File: src/rtl/digiota_bitstream_decimator_pkg.sv
// Shared types and constants for the digital-OTA bitstream decimator.
package digiota_pkg;

  // Decimator control states.
  typedef enum logic [1:0] {
    ST_IDLE   = 2'd0,
    ST_SETTLE = 2'd1,
    ST_ACCUM  = 2'd2
  } state_e;

  // Default depth of the comparator-bit synchroniser.
  localparam int SYNC_STAGES_DEFAULT = 2;

  // Window length in clk cycles for a given log2 size.
  function automatic int win_len(input int log2);
    return 1 << log2;
  endfunction

endpackage

File: src/rtl/digiota_bitstream_decimator_sync.sv
// Reset-to-zero flop chain that brings the asynchronous comparator bit into clk.
module digiota_sync #(
  parameter int STAGES = 2
) (
  input  logic clk,
  input  logic rst,
  input  logic d,
  output logic q
);

  logic [STAGES-1:0] sync_q;
  logic [STAGES-1:0] sync_d;

  // Shift the raw bit in at stage 0; the last stage is the usable sample.
  always_comb begin
    sync_d = {sync_q[STAGES-2:0], d};
  end

  // Synchroniser register chain.
  always_ff @(posedge clk) begin
    if (rst) begin
      sync_q <= '0;
    end else begin
      sync_q <= sync_d;
    end
  end

  assign q = sync_q[STAGES-1];

endmodule

File: src/rtl/digiota_bitstream_decimator.sv
// Boxcar (CIC-1) decimator for the comparator bitstream: settle, count ones
// over back-to-back 2^WIN_LOG2-cycle windows, present each count on a
// single-entry holding register.
//
// Output handshake: dout is transferred on a clk edge where dout_valid and
// dout_ready are both high. dout_valid never drops without a transfer (or
// reset), and dout is stable while dout_valid is high and not transferred.
module digiota_bitstream_decimator
  import digiota_pkg::*;
#(
  parameter int WIN_LOG2    = 4,
  parameter int SETTLE      = 2,
  parameter int SYNC_STAGES = SYNC_STAGES_DEFAULT
) (
  input  logic                clk,
  input  logic                rst,
  input  logic                en,
  input  logic                cmp_in,
  output logic [WIN_LOG2:0]   dout,
  output logic                dout_valid,
  input  logic                dout_ready,
  output logic                overrun,
  output logic                busy
);

  localparam int WIN_LEN     = win_len(WIN_LOG2);
  localparam int SET_W       = (SETTLE > 1) ? $clog2(SETTLE) : 1;
  localparam int SETTLE_LAST = (SETTLE > 0) ? SETTLE - 1 : 0;

  localparam logic [WIN_LOG2-1:0] WIN_LAST  = WIN_LOG2'(WIN_LEN - 1);
  localparam logic [WIN_LOG2-1:0] WIN_ONE   = WIN_LOG2'(1);
  localparam logic [SET_W-1:0]    SET_LAST  = SET_W'(SETTLE_LAST);
  localparam logic [SET_W-1:0]    SET_ONE   = SET_W'(1);

  state_e                state_q, state_d;
  logic [SET_W-1:0]      settle_cnt_q, settle_cnt_d;
  logic [WIN_LOG2-1:0]   win_cnt_q, win_cnt_d;
  logic [WIN_LOG2:0]     acc_q, acc_d;
  logic [WIN_LOG2:0]     dout_q, dout_d;
  logic                  dout_valid_q, dout_valid_d;
  logic                  overrun_q, overrun_d;
  logic                  busy_q, busy_d;

  logic                  s_sync;
  logic                  complete;
  logic [WIN_LOG2:0]     result;
  logic                  pop;

  digiota_sync #(
    .STAGES (SYNC_STAGES)
  ) u_sync (
    .clk (clk),
    .rst (rst),
    .d   (cmp_in),
    .q   (s_sync)
  );

  // FSM next state and window accumulator; en low overrides everything.
  always_comb begin
    state_d      = state_q;
    settle_cnt_d = settle_cnt_q;
    win_cnt_d    = win_cnt_q;
    acc_d        = acc_q;
    complete     = 1'b0;
    result       = acc_q + (WIN_LOG2 + 1)'(s_sync);

    unique case (state_q)
      ST_IDLE: begin
        if (en) begin
          if (SETTLE == 0) begin
            state_d   = ST_ACCUM;
            acc_d     = '0;
            win_cnt_d = '0;
          end else begin
            state_d      = ST_SETTLE;
            settle_cnt_d = '0;
          end
        end
      end
      ST_SETTLE: begin
        if (settle_cnt_q == SET_LAST) begin
          state_d   = ST_ACCUM;
          acc_d     = '0;
          win_cnt_d = '0;
        end else begin
          settle_cnt_d = settle_cnt_q + SET_ONE;
        end
      end
      ST_ACCUM: begin
        if (win_cnt_q == WIN_LAST) begin
          // Final sample of the window: result carries it, acc restarts.
          complete  = 1'b1;
          acc_d     = '0;
          win_cnt_d = '0;
        end else begin
          acc_d     = result;
          win_cnt_d = win_cnt_q + WIN_ONE;
        end
      end
      default: begin
        state_d = ST_IDLE;
      end
    endcase

    if (!en) begin
      state_d      = ST_IDLE;
      complete     = 1'b0;
      acc_d        = '0;
      win_cnt_d    = '0;
      settle_cnt_d = '0;
    end
  end

  // Holding register, overrun flag and busy indication.
  always_comb begin
    dout_d       = dout_q;
    dout_valid_d = dout_valid_q;
    overrun_d    = overrun_q;
    pop          = dout_valid_q & dout_ready;

    if (complete) begin
      if (!dout_valid_q || dout_ready) begin
        // Empty, or being emptied this cycle: take the new count.
        dout_d       = result;
        dout_valid_d = 1'b1;
      end else begin
        // Unread result still held: keep it, drop the new one.
        overrun_d = 1'b1;
      end
    end else if (pop) begin
      dout_valid_d = 1'b0;
    end

    // Overrun is only ever set while running, so en low means en has fallen.
    if (!en) begin
      overrun_d = 1'b0;
    end

    busy_d = (state_d != ST_IDLE);
  end

  // State and datapath registers with synchronous reset.
  always_ff @(posedge clk) begin
    if (rst) begin
      state_q      <= ST_IDLE;
      settle_cnt_q <= '0;
      win_cnt_q    <= '0;
      acc_q        <= '0;
      dout_q       <= '0;
      dout_valid_q <= 1'b0;
      overrun_q    <= 1'b0;
      busy_q       <= 1'b0;
    end else begin
      state_q      <= state_d;
      settle_cnt_q <= settle_cnt_d;
      win_cnt_q    <= win_cnt_d;
      acc_q        <= acc_d;
      dout_q       <= dout_d;
      dout_valid_q <= dout_valid_d;
      overrun_q    <= overrun_d;
      busy_q       <= busy_d;
    end
  end

  assign dout       = dout_q;
  assign dout_valid = dout_valid_q;
  assign overrun    = overrun_q;
  assign busy       = busy_q;

endmodule
File: config.mk
export PLATFORM = ihp-sg13g2
export DESIGN_NAME = digiota_bitstream_decimator
export DESIGN_NICKNAME = d
export VERILOG_FILES = /design/src/rtl/digiota_bitstream_decimator_pkg.sv /design/src/rtl/digiota_bitstream_decimator_sync.sv /design/src/rtl/digiota_bitstream_decimator.sv
export SDC_FILE = /design/constraint.sdc
export NUM_CORES = 1
export LEC_CHECK = 0
export BUFFER_PORTS_ARGS = -buffer_cell sg13g2_buf_4
export CAP_MARGIN = 20
export CORE_AREA = 17 17 80 83
export DETAILED_ROUTE_END_ITERATION = 8
export DIE_AREA = 0 0 97 100
export GPL_ROUTABILITY_DRIVEN = 0
export PLACE_DENSITY = 0.78
export SETUP_SLACK_MARGIN = 0.4
export SYNTH_ARGS = -nofsm -noshare
export SYNTH_HDL_FRONTEND = slang
export SYNTH_HIERARCHICAL = 1
export SYNTH_SLANG_ARGS = --single-unit
export TNS_END_PERCENT = 1
File: constraint.sdc
create_clock -name clk -period 1.43 [get_ports clk]
set_clock_uncertainty 0.15 [all_clocks]
set_input_delay 0.143 -clock clk [delete_from_list [all_inputs] [get_ports clk]]
set_output_delay 0.143 -clock clk [all_outputs]
set_load 0.01 [all_outputs]
==> results.ini, run 1 <==
[drt]
drt_iter0_drc=54
first_pass_iters=4
vias=890
via_per_inst=5.33
ant_nets=0
drcViolationCount=0
routed_wl_mm=3.05
wl_per_cell_um=18.2

[sta]
setup_slack_ns=0.357
setup_tns_ns=0
drv_fanout=0
setup_viol=0
rsz0062_at_grt=true
hold_viol=0
tightest_slew_ns=0.181
slew_headroom_pct=92.8
finalCritPeriodShare_pct=75.0
fmax_mhz=932
period_needed_ns=1.07
maxSlewViolCount=0

[critical_path]
startpoint=win_cnt_q[0]
worstSetupPathType=register to register
crit_slowest_cell=dfrbpq_2
max_stage_delay_ns=0.21
worstPathCellList=nand4_1 > buf_1 > nor2b_2 > buf_1 > a22oi_1 > nor2_1
cp-start-kind=register
cp_max_fo=8
endpoint_kind=register
cp_common_cell=buf_1
required_ns=1.36
crit_arrival_ns=1.00
timing.rr.start=win_cnt_q[0]

[cells_and_area]
diodes=0
regArea_um2=1090
nets=172
fillerInstances=178
multiInputGateArea_um2=771
drive_gt1_share_pct=18.0
syn2layout_area_growth_pct=28.1

[synthesis]
mappedNetlistArea_um2=1910
synth.area.mux_share_pct=0.952
avgSynthCellArea_um2=17.3
synthFlopType=dfrbpq_1
yosysMostFrequentCell=dfrbpq_1
synth-simple-area-share_pct=24.9
ys_seq_area_share_pct=56.5
synth_comb_area_leader=simple AND/OR/NAND/NOR gates
yosys_register_bits=22
synth-xor-area-share_pct=3.04
syn_inst=110
synth.area.top_cells=dfrbpq_1 (57%), a21oi_1 (6.7%), nor2_1 (5.7%)
synth_top_area_share_pct=56.5
ys_types=26
synth-compound-area-share_pct=11.0
netlist_top_cells_count=dfrbpq_1 (22), nor2_1 (15), a21oi_1 (14)
ys_warn_count=4
yosys.area.top_type=dfrbpq_1

[floorplan]
taps=0
die_area_um2=9700
core-area_um2=3770
row_count=16
start_util_pct=50.5
die_w_um=97
pin_count=13
die_h_um=100

[clock_network]
clk_latency_ns=0.19
clockRootBuffer=buf_2
clkTransAtPathRegs_ns=0.07
cts_tree=built
cts_num_sinks=22
cts_max_level=2
cts_made_buffers=5
clk_path_buf_depth=2

[placed_design]
dp_slack_ns=0.265
io_buffers=12
dpl.hpwl_mm=2.24

[min_path]
min-delay-path-class=primary input to register
min-delay-start=rst

[pwr]
p_leak_nw=96.4
cellPowerDensity_nw_per_um2=436
vdd_drop_max_mv=3.45

[global_route]
overflow=0
grt_use_total_pct=5.11
grt_antenna_before_repair=0
metal4_usage_pct=0.479
top_usage_layer=Metal2
grt_max_degree=9
grt.metal3_usage_pct=6.80
grt_pass1_wl_mm=5.24
grt_pass1_vias=897
use_metal2_pct=14.4

[run]
cap_violations=0

[run_status]
status=complete, no violations

power by group:
group | internal (mW) | switching [mW] | total, mW
Clock | 0.0740 | 0.122 | 0.196
Sequential | 0.833 | 0.00371 | 0.837
Combinational | 0.0143 | 0.0171 | 0.0315
path summary, 6_finish.rpt:
path                 endpoint  cells past startpoint  slack (ns)
max                  acc_q[1]                      6        0.36
min                   dout[4]                      4        0.04
max reg2reg          acc_q[1]                      6        0.36
min reg2reg  u_sync/sync_q[1]                      1        0.12
worst max-delay path: cells and delay by family, from the launching register on:
| kind | cells | cell delay (ns) |
|---|---|---|
| simple gates | 3 | 0.32 |
| flops | 1 | 0.21 |
| buf+inv | 2 | 0.20 |
| compound gates | 1 | 0.08 |
layout by cell type, fill, tap and decap left out:
cell type and instances:
tiehi 22, dfrbpq_1 17, buf_1 16, nor2_1 15, a21oi_1 14, buf_4 13
nand2_1 9, inv_1 6, buf_2 6, nand2b_1 5, nor2b_1 5, dfrbpq_2 5
o21ai_1 4, nor3_1 3, a22oi_1 3, xnor2_1 3, nand2_2 2, and3_1 2
nand4_1 2, nand3_1 2, nor3_2 2, nor4_1 2, dlygate4sd3_1 2, mux2_2 1
nor2b_2 1, and4_1 1, nand3b_1 1, xor2_1 1, a221oi_1 1, and2_1 1
timing repair:
item | in CTS | in global routing
resized for setup | 10 | 1
setup endpoints to repair | 12 | 16
hold buffers | 2 | 0
pin swaps | 4 | 1
hold endpoints to repair | 7 | 0
setup buffers | 14 | 1
stage by stage:
step	util [%]	instance area (um^2)	power (mW)	std cells	hold slack, ns
after floorplan	-	2050	0.864	130	0.0457
after global placement	58.8	2220	0.876	143	0.0977
after detailed placement	58.8	2220	0.877	143	0.102
after CTS	64.4	2430	1.07	166	0.00456
after global routing	64.7	2440	1.11	167	0.0398
final	64.7	2440	1.06	167	0.0366
final cells by class:
cell class	instances	area share (%)
clock inverters	2	0.446
inverters	4	0.892
multi-input cells	80	31.6
clock buffers	5	1.86
flip-flops and latches	22	44.5
repair buffers	32	14.2
tie cells	22	6.54
flip-flops by register name (all words and copies together), names as in the netlist:
name,count
overrun,1
settle_cnt_q,1
dout,5
dout_valid,1
acc_q,5
busy,1
u_sync/sync_q,2
win_cnt_q,4
state_q,2
routing by layer:
| metal | routed length (um) | vias up |
|---|---|---|
| Metal1 | - | 489 |
| Metal2 | 1720 | 374 |
| Metal3 | 1170 | 27 |
| Metal4 | 163 | 0 |
| Metal5 | 0 | - |
cells by family after synthesis:
logic type / Yosys count
and+or+nand+nor: 53
muxes: 1
DFF: 22
buffers and inverters: 6
other: 2
xor gates and xnor gates: 4
AOI/OAI and AO/OA: 22
Power figures use the tool's default switching activity.
==> inputs of run 2 (changes only) <==
clock period = 1 ns   (was 1.43 ns; I/O delays follow)
==> run 2 against run 1 <==
Effect of this change: the run now ends with hold timing, setup timing unresolved; die area is the same; largest cell class unchanged; routed wire length rose by 16%; sequential share of layout area shrank 3.1 points; critical path depth did not move; maximum frequency is 1.3% lower; global-route usage increased by 0.39 points; largest power group unchanged; power rose by 47%; critical endpoint unchanged; clock power increased by 58%.
==> results.ini, run 2 (same netlist as run 1, synthesis figures left out) <==
[run_status]
status=finished with violations
violations=hold timing, setup timing

[global_route]
overflow=0
grt_pass1_vias=965
grt_use_total_pct=5.50
grt_antenna_before_repair=0
grt_pass1_wl_mm=5.75
grt_max_degree=9

[clock_network]
cts_made_buffers=5
cts_max_level=2
clk_path_buf_depth=2
clkTransAtPathRegs_ns=0.07
clk_latency_ns=0.19
cts_num_sinks=22
clockRootBuffer=buf_2
cts_tree=built

[placed_design]
io_buffers=12
dpl.cell_count=161
dpl.hpwl_mm=2.57

[sta]
setup_slack_ns=-0.0874
slew_headroom_pct=94.0
tightest_slew_ns=0.151
maxSlewViolCount=0
finalCritPeriodShare_pct=109
drv_fanout=0
setup_tns_ns=-0.665
rsz0062_at_grt=true
fmax_mhz=920
setup_viol=13
hold_viol=11
period_needed_ns=1.09
fin_hold_ws_ns=-0.0956

[drt]
vias=934
wl_metal3_mm=1.28
wl_per_cell_um=20.3
routed_wl_mm=3.55
ant_nets=0
drt_iter0_drc=102
wl_metal2_mm=2.12
via_per_inst=5.34
first_pass_iters=4
wl_metal4_um=145
drcViolationCount=0

[critical_path]
crit_cells=6
max_stage_delay_ns=0.20
endpoint_kind=register
ff2ff_path_depth=6
worstPathCellList=nand4_1 > buf_2 > nor2b_2 > buf_1 > a22oi_1 > nor2_1
required_ns=0.93
reg2reg_slack_ns=-0.09
crit_family=simple AND/OR/NAND/NOR gates
r2r-end=acc_q[1]
cp-start-kind=register
timing.rr.start=win_cnt_q[3]
crit_buf_inv=2
crit_slowest_cell=dfrbpq_2
crit_arrival_ns=1.02
cp_max_fo=7
worstSetupPathType=register to register

[floorplan]
row_count=16
core-area_um2=3770
die_area_um2=9700
start_util_pct=50.5
taps=0
die_w_um=97
die_h_um=100
pin_count=13

[min_path]
min-delay-path-class=primary input to register
whs_path_depth=2
min_to=u_sync/sync_q[0]
min-delay-start=cmp_in

[cells_and_area]
syn2layout_area_growth_pct=39.6
final_cell_mix=tiehi (22), buf_1 (20), dfrbpq_2 (13)
drive_gt1_share_pct=30.9
final_common_cell=tiehi
final_cells=175
fillerInstances=161
post-route-util_pct=70.5
nets=179
diodes=0

[run]
cap_violations=0

[pwr]
p_leak_nw=89.5
cellPowerDensity_nw_per_um2=587
vdd_drop_max_mv=4.78

==> run 2: cell types whose count changed in the layout (fill, tap and decap cells not counted), moves of 4 or more <==
cell	previous run	this run
dfrbpq_1	17	9
dfrbpq_2	5	13
buf_8	0	9
buf_1	16	20
buf_4	13	7
==> run 2: worst register-to-register path, delay by kind of cell (launching register included) <==
family / cells / stage delay (ns)
simple gates: 3 / 0.33
buf+inv: 2 / 0.22
compound gates: 1 / 0.09
flops: 1 / 0.20
==> run 2: layout make-up <==
type	instances	area (um^2)	area share (%)
inverter	4	21.8	0.818
timing repair buffer	39	488	18.3
clock inverter	2	10.9	0.409
clock buffer	6	52.6	1.98
multi-input combinational	80	827	31.1
sequential	22	1100	41.4
tie	22	160	6.00
==> run 2: what timing repair did <==
item,in CTS,in global routing
pin swaps,14,2
resized for setup,21,16
setup endpoints to repair,28,28
hold endpoints to repair,7,11
cloned,0,0
setup buffers,2,4
==> run 2: worst max path at each step <==
stage	from	to
2_1_floorplan	win_cnt_q[1]	dout[3]
3_3_place_gp	state_q[1]	acc_q[4]
3_5_place_dp	win_cnt_q[3]	dout[2]
4_1_cts	win_cnt_q[0]	dout[2]
5_1_grt	state_q[0]	dout[2]
6_report	win_cnt_q[3]	acc_q[1]
==> run 2: report_power, final <==
part	switching [mW]	internal [mW]
Clock	0.193	0.118
Sequential	0.00447	1.19
Combinational	0.0302	0.0262
==> run 2: per-stage QoR <==
step	area [um^2]	worst slack [ns]	power [mW]
global placement	2360	-0.0182	1.26
finish	2660	-0.0874	1.56
CTS	2550	-0.0756	1.55
global route	2660	-0.166	1.60
floorplan	2060	-0.00611	1.24
detailed placement	2360	-0.0413	1.26
==> run 2: per-layer routing <==
layer	vias up	share of wire (%)	global-route usage [%]
Metal4	0	4.1	0
Metal2	405	60	16.1
Metal3	24	36	7.25
Metal5	-	0	0
Metal1	505	-	-
==> inputs of run 3 (changes only) <==
CORE_AREA = default   (was 17 17 80 83)
CORE_MARGIN = 17   (was default)
CORE_UTILIZATION = 40   (was default)
CTS_CLUSTER_SIZE = 6   (was default)
DIE_AREA = default   (was 0 0 97 100)
PLACE_DENSITY = 0.67   (was 0.78)
==> run 3 against run 2 <==
Effect of this change: the flow still finishes with violations (hold timing, setup timing); critical path depth is the same; clock-buffer cell count is the same; sequential power is essentially flat; first-iteration DRC count is 79% lower; maximum frequency up 5.9%; die area grew 9.5%; non-clock buffer count is 4 lower; power decreased by 0.74%; worst setup slack improved by 0.061 ns; routed wire length is 11% lower.
==> results.ini, run 3 (same netlist as run 1, synthesis figures left out) <==
[run_status]
status=finished with violations
violations=hold timing, setup timing

[drt]
ant_nets=0
drt_iter0_drc=21
vias=891
wl_metal2_mm=1.66
via_per_inst=5.21
first_pass_iters=4
routed_wl_mm=3.16
wl_per_cell_um=18.5
drcViolationCount=0
wl_metal3_mm=1.44
wl_metal4_um=71

[sta]
slew_headroom_pct=92.3
drv_fanout=0
setup_viol=9
hold_viol=2
fin_hold_ws_ns=-0.111
period_needed_ns=1.03
finalCritPeriodShare_pct=103
tightest_slew_ns=0.194
rsz0062_at_grt=true
fmax_mhz=974
maxSlewViolCount=0
setup_slack_ns=-0.0267

[clock_network]
cts_made_buffers=5
cts_max_level=2
clkTransAtPathRegs_ns=0.07
cts_num_sinks=22
clk_path_buf_depth=2
clockRootBuffer=buf_2
clk_latency_ns=0.20
cts_tree=built

[cells_and_area]
final_cells=171
final_cell_mix=tiehi (22), buf_1 (17), nor2_1 (15)
final_area_um2=2580
final_common_cell=tiehi
nets=175
syn2layout_area_growth_pct=35.2
fillerInstances=243
drive_gt1_share_pct=26.3
diodes=0

[global_route]
overflow=0
grt_pass1_vias=906
grt_max_degree=9
grt_pass1_wl_mm=5.38
grt_use_total_pct=4.56
grt_antenna_before_repair=0

[pwr]
p_switching_mw=0.219
switching_share_pct=14.1
p_int_mw=1.33
power_mw=1.55
p_comb_share_pct=3.3
cellPowerDensity_nw_per_um2=601
vdd_drop_max_mv=5.14
p_leak_nw=128
clockPowerShare_pct=19.6
seq_power_share_pct=77.1

[placed_design]
dp_slack_ns=-0.0352
io_buffers=12
place_area_um2=2350
dpl.cell_count=160
dpl.hpwl_mm=2.38

[run]
cap_violations=0

[critical_path]
crit_slowest_cell=nor2b_2
required_ns=0.92
worstSetupPathType=register to register
cp_max_fo=8
cp-start-kind=register
crit_arrival_ns=0.95
reg2reg_slack_ns=-0.03
max_stage_delay_ns=0.20
worstPathCellList=nand4_1 > buf_2 > nor2b_2 > buf_1 > o21ai_1 > a21oi_1
endpoint_kind=register

[floorplan]
die_h_um=103
pin_count=13
start_util_pct=43.2
core-area_um2=4410
die_area_um2=10600
row_count=17
taps=0
die_w_um=103

[min_path]
min-delay-path-class=primary input to register

[run 3: power by group through the flow]
stage	sequential [mW]	combinational [mW]	clock, mW
after CTS	1.19	0.0480	0.311
after detailed placement	1.21	0.0457	0
final	1.19	0.0510	0.304
after global placement	1.21	0.0451	0
after global routing	1.19	0.0570	0.355
after floorplan	1.22	0.0212	0
[run 3: worst paths after layout]
kind,start,end,cells past startpoint
worst max register to register,win_cnt_q[3],acc_q[0],6
worst max-delay path,win_cnt_q[3],acc_q[0],6
worst min-delay path,cmp_in,u_sync/sync_q[0],2
worst min register to register,u_sync/sync_q[0],u_sync/sync_q[1],1
[run 3: cell type report]
class	instances	area, um^2	area share [%]
clock buffer	6	52.6	2.04
timing repair buffer	35	432	16.7
inverter	4	27.2	1.06
sequential	22	1100	42.6
tie	22	160	6.19
clock inverter	2	10.9	0.422
multi-input combinational	80	797	30.9
[run 3: stage by stage]
stage	hold WS [ns]	utilization [%]	TNS, ns
after global routing	-0.132	58.5	-1.24
final	-0.111	58.5	-0.182
after floorplan	0.00272	-	-0.0170
after CTS	-0.110	57.4	-0.136
after detailed placement	0.106	53.3	-0.136
after global placement	0.101	53.3	-0.00597
[run 3: timing repair]
item	4_1_cts	5_1_grt
gates resized for setup	18	9
cloned	0	0
setup buffers	3	0
setup endpoints to repair	28	28
endpoints found under the hold margin	4	2
pin swaps	7	5
[run 3: worst max-delay path: cells and delay by family (launching register included)]
| family | cells | cell delay (ns) |
|---|---|---|
| AO/OA/AOI/OAI | 2 | 0.11 |
| buffers and inverters | 2 | 0.20 |
| flip-flops | 1 | 0.19 |
| AND/OR/NAND/NOR | 2 | 0.25 |
[run 3: routing by layer]
layer   share of wire (%)  GRT usage, %
Metal3                 45          7.13
Metal5                  0             0
Metal2                 52          11.7
Metal4                2.2             0
